## src/rtl/fpga_clk_gen_pkg.sv

```systemverilog
// fpga_clk_gen_pkg
// Register map constants and decode types shared by the clock-enable
// generator top level and its channel slices.

package fpga_clk_gen_pkg;

    // APB data bus width
    localparam int APB_DW       = 32;

    // Byte offsets of the programmable registers
    localparam int CTRL_OFS     = 'h00;
    localparam int RATIO_BASE   = 'h04;
    localparam int RATIO_STRIDE = 4;
    localparam int STATUS_OFS   = 'h40;

    // Which register class an APB address selects
    typedef enum logic [1:0] {
        REG_NONE,
        REG_CTRL,
        REG_RATIO,
        REG_STATUS
    } regSel_e;

    // Byte offset of the RATIO register belonging to channel idx
    function automatic int ratioOffset(input int idx);
        return RATIO_BASE + RATIO_STRIDE * idx;
    endfunction

endpackage

```

## src/rtl/fpga_clk_div_ch.sv

```systemverilog
// fpga_clk_div_ch
// One clock-enable channel: a period counter running 0..active ratio, an
// active/pending ratio pair so that ratio changes only land on a period
// boundary, and the registered strobe output.

module fpga_clk_div_ch #(
    parameter int DIV_W = 8
) (
    input  logic             pad_clk,
    input  logic             clkrst,
    input  logic             i_enable,
    input  logic             i_gate,
    input  logic             i_wrEn,
    input  logic [DIV_W-1:0] i_wrData,
    output logic             o_clkEn,
    output logic             o_ratioPend,
    output logic [DIV_W-1:0] o_activeRatio
);

    logic [DIV_W-1:0] r_cnt;
    logic [DIV_W-1:0] r_active;
    logic [DIV_W-1:0] r_pendVal;
    logic             r_pend;
    logic             r_clkEn;
    logic             w_terminal;

    // The last cycle of a period is the one where the counter reaches the active ratio
    assign w_terminal = (r_cnt == r_active);

    // Counter, ratio hand-over and strobe: a disabled channel parks at count 0
    // so the first period after re-enable is a full one; a write that lands on
    // the terminal cycle skips the pending stage so that boundary is not missed
    always_ff @(posedge pad_clk) begin
        if (clkrst) begin
            r_cnt     <= '0;
            r_active  <= '0;
            r_pendVal <= '0;
            r_pend    <= 1'b0;
            r_clkEn   <= 1'b0;
        end else if (!i_enable) begin
            r_cnt   <= '0;
            r_clkEn <= 1'b0;
            if (i_wrEn) begin
                r_pendVal <= i_wrData;
                r_pend    <= 1'b1;
            end else if (r_pend) begin
                r_active <= r_pendVal;
                r_pend   <= 1'b0;
            end
        end else begin
            r_clkEn <= i_gate & w_terminal;
            if (w_terminal) begin
                r_cnt <= '0;
                if (i_wrEn) begin
                    r_active <= i_wrData;
                    r_pend   <= 1'b0;
                end else if (r_pend) begin
                    r_active <= r_pendVal;
                    r_pend   <= 1'b0;
                end
            end else begin
                r_cnt <= r_cnt + DIV_W'(1);
                if (i_wrEn) begin
                    r_pendVal <= i_wrData;
                    r_pend    <= 1'b1;
                end
            end
        end
    end

    assign o_clkEn       = r_clkEn;
    assign o_ratioPend   = r_pend;
    assign o_activeRatio = r_active;

endmodule

```

## src/rtl/fpga_clk_div_gen.sv

```systemverilog
// fpga_clk_div_gen
// NCH independent, APB-programmable clock-enable strobes derived from the
// single pad clock. Holds the APB decode, the CTRL enable register and the
// registered read path; the per-channel timing lives in fpga_clk_div_ch.

module fpga_clk_div_gen
    import fpga_clk_gen_pkg::*;
#(
    parameter int NCH    = 4,
    parameter int DIV_W  = 8,
    parameter int ADDR_W = 8
) (
    input  logic              pad_clk,
    input  logic              clkrst,
    input  logic              psel,
    input  logic              penable,
    input  logic              pwrite,
    input  logic [ADDR_W-1:0] paddr,
    input  logic [APB_DW-1:0] pwdata,
    output logic [APB_DW-1:0] prdata,
    output logic              pready,
    output logic              pslverr,
    input  logic [NCH-1:0]    gate_en,
    output logic [NCH-1:0]    clk_en,
    output logic [NCH-1:0]    ratio_pend
);

    regSel_e           w_regSel;
    logic [NCH-1:0]    w_ratioHit;
    logic              w_setup;
    logic              w_wrCommit;
    logic [APB_DW-1:0] w_rdData;
    logic [DIV_W-1:0]  w_activeRatio [NCH];
    logic              w_unusedPwdata;

    logic [NCH-1:0]    r_ctrl;
    logic [APB_DW-1:0] r_prdata;
    logic              r_pslverr;

    // Address decode; STATUS is matched before the RATIO window so that a
    // 16-channel build, whose last RATIO slot would sit on 0x40, keeps STATUS
    always_comb begin
        w_regSel   = REG_NONE;
        w_ratioHit = '0;
        if (paddr == ADDR_W'(CTRL_OFS)) begin
            w_regSel = REG_CTRL;
        end else if (paddr == ADDR_W'(STATUS_OFS)) begin
            w_regSel = REG_STATUS;
        end else begin
            for (int i = 0; i < NCH; i++) begin
                if (paddr == ADDR_W'(ratioOffset(i))) begin
                    w_regSel      = REG_RATIO;
                    w_ratioHit[i] = 1'b1;
                end
            end
        end
    end

    assign w_setup    = psel & ~penable;
    assign w_wrCommit = psel & penable & pwrite & (w_regSel != REG_NONE);

    // Only the low ratio/enable bits of the write bus are stored
    assign w_unusedPwdata = ^pwdata;

    // CTRL enables every channel out of reset so the block behaves like the
    // legacy always-on generator until software says otherwise
    always_ff @(posedge pad_clk) begin
        if (clkrst) begin
            r_ctrl <= '1;
        end else if (w_wrCommit && (w_regSel == REG_CTRL)) begin
            r_ctrl <= pwdata[NCH-1:0];
        end
    end

    // Read mux; RATIO reads show the ratio the counter is actually using
    always_comb begin
        w_rdData = '0;
        case (w_regSel)
            REG_CTRL:   w_rdData[NCH-1:0] = r_ctrl;
            REG_STATUS: w_rdData[NCH-1:0] = ratio_pend;
            REG_RATIO: begin
                for (int i = 0; i < NCH; i++) begin
                    if (w_ratioHit[i]) begin
                        w_rdData[DIV_W-1:0] = w_activeRatio[i];
                    end
                end
            end
            default: w_rdData = '0;
        endcase
    end

    // Read data and error are captured in the setup phase so they are stable
    // for the whole access phase and drop back to zero afterwards
    always_ff @(posedge pad_clk) begin
        if (clkrst) begin
            r_prdata  <= '0;
            r_pslverr <= 1'b0;
        end else begin
            r_prdata  <= (w_setup && !pwrite) ? w_rdData : '0;
            r_pslverr <= w_setup && (w_regSel == REG_NONE);
        end
    end

    assign prdata  = r_prdata;
    assign pslverr = r_pslverr;
    assign pready  = 1'b1;

    // One divider slice per output channel
    for (genvar g = 0; g < NCH; g++) begin : gCh
        fpga_clk_div_ch #(
            .DIV_W(DIV_W)
        ) uCh (
            .pad_clk      (pad_clk),
            .clkrst       (clkrst),
            .i_enable     (r_ctrl[g]),
            .i_gate       (gate_en[g]),
            .i_wrEn       (w_wrCommit & w_ratioHit[g]),
            .i_wrData     (pwdata[DIV_W-1:0]),
            .o_clkEn      (clk_en[g]),
            .o_ratioPend  (ratio_pend[g]),
            .o_activeRatio(w_activeRatio[g])
        );
    end

endmodule

```

## config.mk

```make
export PLATFORM = ihp-sg13g2
export DESIGN_NAME = fpga_clk_div_gen
export DESIGN_NICKNAME = d
export VERILOG_FILES = /design/src/rtl/fpga_clk_gen_pkg.sv /design/src/rtl/fpga_clk_div_ch.sv /design/src/rtl/fpga_clk_div_gen.sv
export SDC_FILE = /design/constraint.sdc
export NUM_CORES = 1
export LEC_CHECK = 0
export BUFFER_PORTS_ARGS = -buffer_cell sg13g2_buf_2
export CORE_MARGIN = 18
export CORE_UTILIZATION = 59
export DETAILED_ROUTE_END_ITERATION = 7
export MAX_ROUTING_LAYER = Metal4
export PLACE_DENSITY = 0.82
export SLEW_MARGIN = 15
export SYNTH_ARGS = -nofsm -noshare
export SYNTH_HDL_FRONTEND = slang
export SYNTH_SLANG_ARGS = --single-unit
```

## constraint.sdc

```tcl
create_clock -name pad_clk -period 2.17 [get_ports pad_clk]
set_input_delay 0.5425 -clock pad_clk [delete_from_list [all_inputs] [get_ports pad_clk]]
set_output_delay 0.5425 -clock pad_clk [all_outputs]
set_load 0.05 [all_outputs]
```

# --- Word level (Yosys, flattened, before mapping) ---
# Cells that the tools add are included.
op_classes:
  bitwise_logic: 19
  addsub: 4
  muxes: 65
  n_reduce_logical: 21
  n_eq_ne: 28
ops:
  columns: ["cell", "n"]
  rows:
  - ["8-bit two-way mux", 36]
  - ["8-bit by 1-bit adder with 8-bit output, second input constant", 4]
  - ["8-bit == test", 4]
  - ["1-bit two-way mux", 20]
  - ["8-bit by 4-bit == test with 1-bit output, second input constant", 2]
  - ["2-bit inequality test, second input constant", 8]
  - ["3-bit OR reduction", 5]
  - ["1-bit AND", 12]
  - ["2-bit two-way mux", 6]
  - ["3-bit by 1-bit inequality test with 1-bit output, second input constant", 4]
  - ["4-bit case mux with 3 select lines", 1]
  - ["2-bit OR reduction", 5]
  - ["8-bit by 3-bit == test with 1-bit output, second input constant", 1]
  - ["8-bit by 5-bit == test with 1-bit output, second input constant", 1]
  - ["8-bit by 7-bit == test with 1-bit output, second input constant", 1]
  - ["8-bit logical NOT", 1]
  - ["4-bit two-way mux", 2]
  - ["2-bit by 1-bit inequality test with 1-bit output, second input constant", 4]
  - ["2-bit AND reduction", 4]
  - ["1-bit inverter", 7]
  - ["2-bit == test, second input constant", 2]
  - ["1-bit logical AND", 3]
  - ["2-bit by 1-bit == test with 1-bit output, second input constant", 1]
  - ["2-bit logical NOT", 1]
  - ["2 further kinds", 2]
word_totals:
  output_inout_bits: 42
  reg_bits: 141
  word_cells: 162

# --- Logic depth before layout (Yosys ltp) ---
logic_depth:
  word_depth: 13
  depth_mapped: 8
  ltp_nobuf: 5

# --- Hierarchy ---
# A second synthesis with hierarchy kept.
unflattened:
  cells_unflattened: 1030
  area_unflattened_um2: 15012.5
modules_own_cells:
  columns: ["module", "cells_per_inst", "seq_area_each_um2", "area_per_inst_um2", "instances"]
  rows:
  - ["fpga_clk_div_ch", 225, 1273.7, 3300.1, 4]
  - ["fpga_clk_div_gen", 130, 636.9, 1812.2, 1]

# --- Least setup slack after synthesis ---
# Ideal clock, no wire load.
synth_timing:
  path_type: "input -> register"
  startpoint: "in paddr[5]"
  endpoint: "reg gCh[2].uCh.r_active[5]"
  arrival_time_ns: 1.611
  slack_ns: 0.442
  n_path_buf: 3
  path_stages: 8
  required_ns: 2.053
  setup_time_ns: 0.117
  cell_sequence: "or4_1 buf_4 nor4_1 mux2_1 buf_8 buf_8 nor4_1 nand2b_1"
synth_between:
  elab_chain_cells: 13
  elab_cells_between_ends: 23
  classes_between: "eq/ne: 6; mux: 12; bitwise: 2; reduce/logical: 3"
synth_rtl:
  columns: ["element", "line", "source"]
  rows:
  - ["from (decl)", "fpga_clk_div_gen.sv:18", "input logic [ADDR_W-1:0] paddr,"]
  - ["8-bit by 3-bit == test with 1-bit output", "fpga_clk_div_gen.sv:51", "if (paddr == ADDR_W'(ratioOffset(i))) begin"]
  - ["2-bit two-way mux (4 in series)", "fpga_clk_div_gen.sv:51", null]
  - ["2-bit two-way mux", "fpga_clk_div_gen.sv:47", "end else if (paddr == ADDR_W'(STATUS_OFS)) begin"]
  - ["2-bit two-way mux", "fpga_clk_div_gen.sv:45", "if (paddr == ADDR_W'(CTRL_OFS)) begin"]
  - ["2-bit nonzero test", "fpga_clk_div_gen.sv:60", "assign w_wrCommit = psel & penable & pwrite & (w_regSel != REG_NONE);"]
  - ["1-bit AND", "fpga_clk_div_gen.sv:60", null]
  - ["1-bit AND (*)", "fpga_clk_div_gen.sv:117", ".i_wrEn (w_wrCommit & w_ratioHit[g]),"]
  - ["8-bit two-way mux", "fpga_clk_div_ch.sv:54", "if (i_wrEn) begin"]
  - ["8-bit two-way mux", "fpga_clk_div_ch.sv:52", "if (w_terminal) begin"]
  - ["8-bit two-way mux", "fpga_clk_div_ch.sv:40", "end else if (!i_enable) begin"]
  - ["to (signal assigned)", "fpga_clk_div_ch.sv:47", "r_active <= r_pendVal;"]
  - ["to (signal assigned)", "fpga_clk_div_ch.sv:55", "r_active <= i_wrData;"]
  - ["to (signal assigned)", "fpga_clk_div_ch.sv:58", "r_active <= r_pendVal;"]
  - ["to (decl)", "fpga_clk_div_ch.sv:21", "logic [DIV_W-1:0] r_active;"]
# Mark *: on every way between the ends. The rest lies on a longest branch, timed or not. The select of a mux whose other input is x is not followed.
# A chain may end at the register's enable or synchronous reset.

# --- Final worst setup path ---
layout_timing:
  startpoint: "in paddr[5]"
  endpoint: "reg gCh[2].uCh.r_active[1]"
# Same word-level chain as after synthesis.

==> results.md <==
GRT:
- The number of antenna violations at the first check in global routing is 0.
- The number of global-route vias before repair was 5598.
- The combined global-route utilization of all metal layers is 0.140.
- The overflow left after global routing is 0.
- Entering global routing, the biggest net connects 17 pins.
- The first-pass GRT wire length is between 30000 and 40000 µm.

STA:
- Setup violations remaining at the end of the flow were counted as 0.
- The post-layout minimum cycle time is ~1.8 ns.
- Setup slack on the critical path of the routed design comes to roughly 0.42 ns.
- For the pin with the worst max-slew slack, the measured transition is between 0.4 and 0.5 ns.
- The final period utilization is 0.808.
- The relative slew slack is 0.825.
- The final-report hold violation count is 0.
- The number of max-fanout violations in the final report is 1.
- The number of max-slew violations in the final report is 0.
- The maximum achievable frequency is around 0.57 GHz.
- For the final database, setup skew stands at about 0.011 ns.
- The post-route setup TNS is 0 ns.
- The minimum hold slack is ~0.32 ns.
- Setup repair after global routing left no endpoint under its margin.

Drt:
- The DRC marker count from the first detailed-route iteration is 405.
- After detailed routing, the average wire length per cell comes to approximately 26 µm.
- The count of nets left with antenna violations once routing finished came out at 0.
- The DRC violation count after routing is 0.
- The total number of vias is between 5k and 6k.
- The routed via count divided by cell count is between 5 and 6.
- The first detailed-routing pass took 5 iterations.
- The final routed wirelength across all metal layers is 24700 µm.

Worst setup path:
- The cell repeated most along the worst path is nor4_1.
- The type of the worst setup path is input pin to flip-flop.
- For this design, the slowest cell found on the critical path is nor4_1.
- Traced cell by cell, the critical path runs through buf_2 -> or4_1 -> nor4_1 -> mux2_1 -> buf_1 -> nor4_1 -> nand2b_1.
- Along the worst path, the maximum fanout reaches 8.
- The data required time at the worst endpoint is ~2.4 ns.
- The launching element type of the critical path is an input pin.
- The critical path endpoint category is a flip-flop.
- The data arrival time at the worst-slack endpoint is 2.00 ns.
- The worst stage delay on the critical path is around 0.40 ns.

Clock network:
- The post-CTS setup-driven buffer insertion count is 0.
- The clock tree from TritonCTS is built.
- The tree built by TritonCTS fans out to ~120 sinks.
- CTS built an H-tree with a depth of 5.
- The number of buffers added by the clock tree synthesis step is about 50.
- The clock passes through at most 3 buffers.
- The total of cells resized after clock tree synthesis is 0.
- The number of hold buffers added after CTS is 0.
- In this run the clock root is driven by a buf_8.
- The clock reaches the later pin of the worst-skew pair after 0.37 ns.
- Clock-pin slew was measured on the worst setup and hold paths at about 0.020 ns.

Layout:
- Fill cells in the final layout number between 800 and 900.
- 0 antenna diodes ended up in the layout.
- In the layout the commonest cells are 118 x tiehi, 117 x dfrbpq_1, 83 x nor2_1.
- Registers take ~0.0057 mm².
- The area taken by multi-input logic gates is approximately 0.0058 mm².
- The number of nets at the end of the flow is ~980.
- Leaving out fill and tap cells, the most frequent cell in the layout is tiehi.
- The proportion of layout cells with a drive suffix above 1 is 0.113.
- The area added between synthesis and finish is 19.6%.

Floorplanning:
- The total die area is approximately 0.033 mm².
- approximately 90 I/O pins were placed.
- The tapcell count is 0.
- The overall die width is roughly 180 µm.
- The placeable core region is approximately 0.021 mm².
- The initial standard-cell utilization of the core is 0.601.
- The floorplan has 38 rows.
- The die is 182 µm tall.

Placed design:
- Detailed placement ended at an HPWL of approximately 18000 µm.
- Before CTS, the worst setup slack after placement is ~0.16 ns.
- The total of buffers placed on input and output ports is just over 40.
- At the end of routability-driven placement, the weighted congestion stood at 0.648.

Status:
- The checks that failed: fanout limit.
- The flow ran to the end, but the final reports show violations.

Yosys:
- The cell area after synthesis is approximately 0.013 mm².
- The synthesized netlist cell count is between 700 and 800.
- The unique cell type count in the Yosys netlist is 34.
- The cell taking the most area after synthesis is dfrbpq_1.
- The per-instance average area after synthesis is between 15 and 20 µm².
- The proportion of netlist area held by the largest area contributor is 0.458.
- The number of warning messages in the yosys log is 1.
- Sorting the synthesized cells by area gives the leading types as dfrbpq_1 46%, mux2_1 10%, nor2_1 4.8%, xor2_1 4.6%, nor2b_1 3.6%.
- The post-synthesis sequential area ratio is 0.458.
- Counting flops and latches in the post-synthesis netlist gives approximately 120.
- The most common flop cell mapped by yosys is dfrbpq_1.

Power:
- The largest voltage drop on the vdd net is between 4 and 5 mV.
- The total power density per cell area is 413 mW/mm².
- Summed over all cells, the static leakage comes to about 470 nW.

Min path:
- The type of the most critical hold path is flip-flop to flip-flop.

Flow run:
- The tool flagged a number of max-cap violations equal to 0.
==> worst max-delay path: cells and delay by family <==
family,cells,cell delay [ns]
multiplexers,1,0.27
AND/OR/NAND/NOR,4,0.96
buffers and inverters,2,0.22
==> state kept, by name, indices dropped and copies added, names as in the netlist <==
signal	flops
gCh.uCh.o_clkEn	4
r_ctrl	4
gCh.uCh.r_pendVal	32
gCh.uCh.o_activeRatio	32
gCh.uCh.r_cnt	32
pslverr	1
prdata	8
gCh.uCh.o_ratioPend	4
==> layout make-up <==
class                   instances  area share
multi-input cells             513       0.388
clock inverters                11     0.00400
flip-flops and latches        117       0.383
repair buffers                 85      0.0462
inverters                      24     0.00874
tie cells                     142      0.0689
clock buffers                  49       0.101
==> power breakdown <==
| part | total, mW | internal [mW] | switching, mW |
|---|---|---|---|
| clock network | 3.07 | 2.20 | 0.877 |
| registers | 2.92 | 2.92 | 0.000991 |
| logic | 0.180 | 0.0360 | 0.144 |
| total | 6.17 | 5.15 | 1.02 |
==> layer usage <==
metal,part of all wire,wire (µm),track usage
Metal2,0.53,13100,0.272
Metal3,0.41,10200,0.145
Metal4,0.053,1310,0.00177
Metal5,0,0,-
==> cell families after synthesis <==
kind of cell	after synthesis	share of synthesized area
other	2	0.00116
and+or+nand+nor	315	0.239
AOI/OAI and AO/OA	68	0.0538
muxes	70	0.102
buffers and inverters	111	0.0764
xor gates and xnor gates	60	0.0696
DFF	117	0.458
==> synthesized netlist by cell type, types with 4 or more instances <==
cell / number
xnor2_1: 20
nor3_1: 18
mux2_1: 70
buf_4: 10
nor4_2: 12
nand2_1: 43
nand3_1: 12
buf_2: 13
o21ai_1: 24
buf_1: 58
nor4_1: 29
nand2b_1: 18
and2_1: 4
dfrbpq_1: 117
nand4_1: 9
nor2_1: 83
a21o_1: 4
inv_1: 24
a21oi_1: 27
and3_1: 21
or4_1: 6
a22oi_1: 8
nor2b_1: 50
xor2_1: 40
buf_8: 6
==> through the flow <==
| stage | total power, mW | utilization | instance area (µm²) | std cells |
|---|---|---|---|---|
| floorplan | 3.08 | - | 13500 | 883 |
| detailed placement | 3.11 | 0.643 | 13400 | 881 |
| CTS | 6.17 | 0.718 | 15000 | 941 |
| global placement | 3.11 | 0.643 | 13400 | 881 |
| finish | 6.17 | 0.718 | 15000 | 941 |
| global route | 6.31 | 0.718 | 15000 | 941 |
==> worst paths after layout <==
path,start,end,slack (ns),cells past startpoint
setup / recovery,paddr[5],gCh[2].uCh.o_activeRatio[1]$_SDFFE_PP0P_,0.42,7
hold / removal,gCh[1].uCh.o_activeRatio[1]$_SDFFE_PP0P_,gCh[1].uCh.o_activeRatio[1]$_SDFFE_PP0P_,0.32,2
setup reg to reg,gCh[1].uCh.r_cnt[1]$_SDFF_PP0_,gCh[1].uCh.r_pendVal[2]$_SDFFE_PP0P_,0.68,5
hold reg to reg,gCh[1].uCh.o_activeRatio[1]$_SDFFE_PP0P_,gCh[1].uCh.o_activeRatio[1]$_SDFFE_PP0P_,0.32,2
Note: power is estimated with default switching activity, not from simulation.
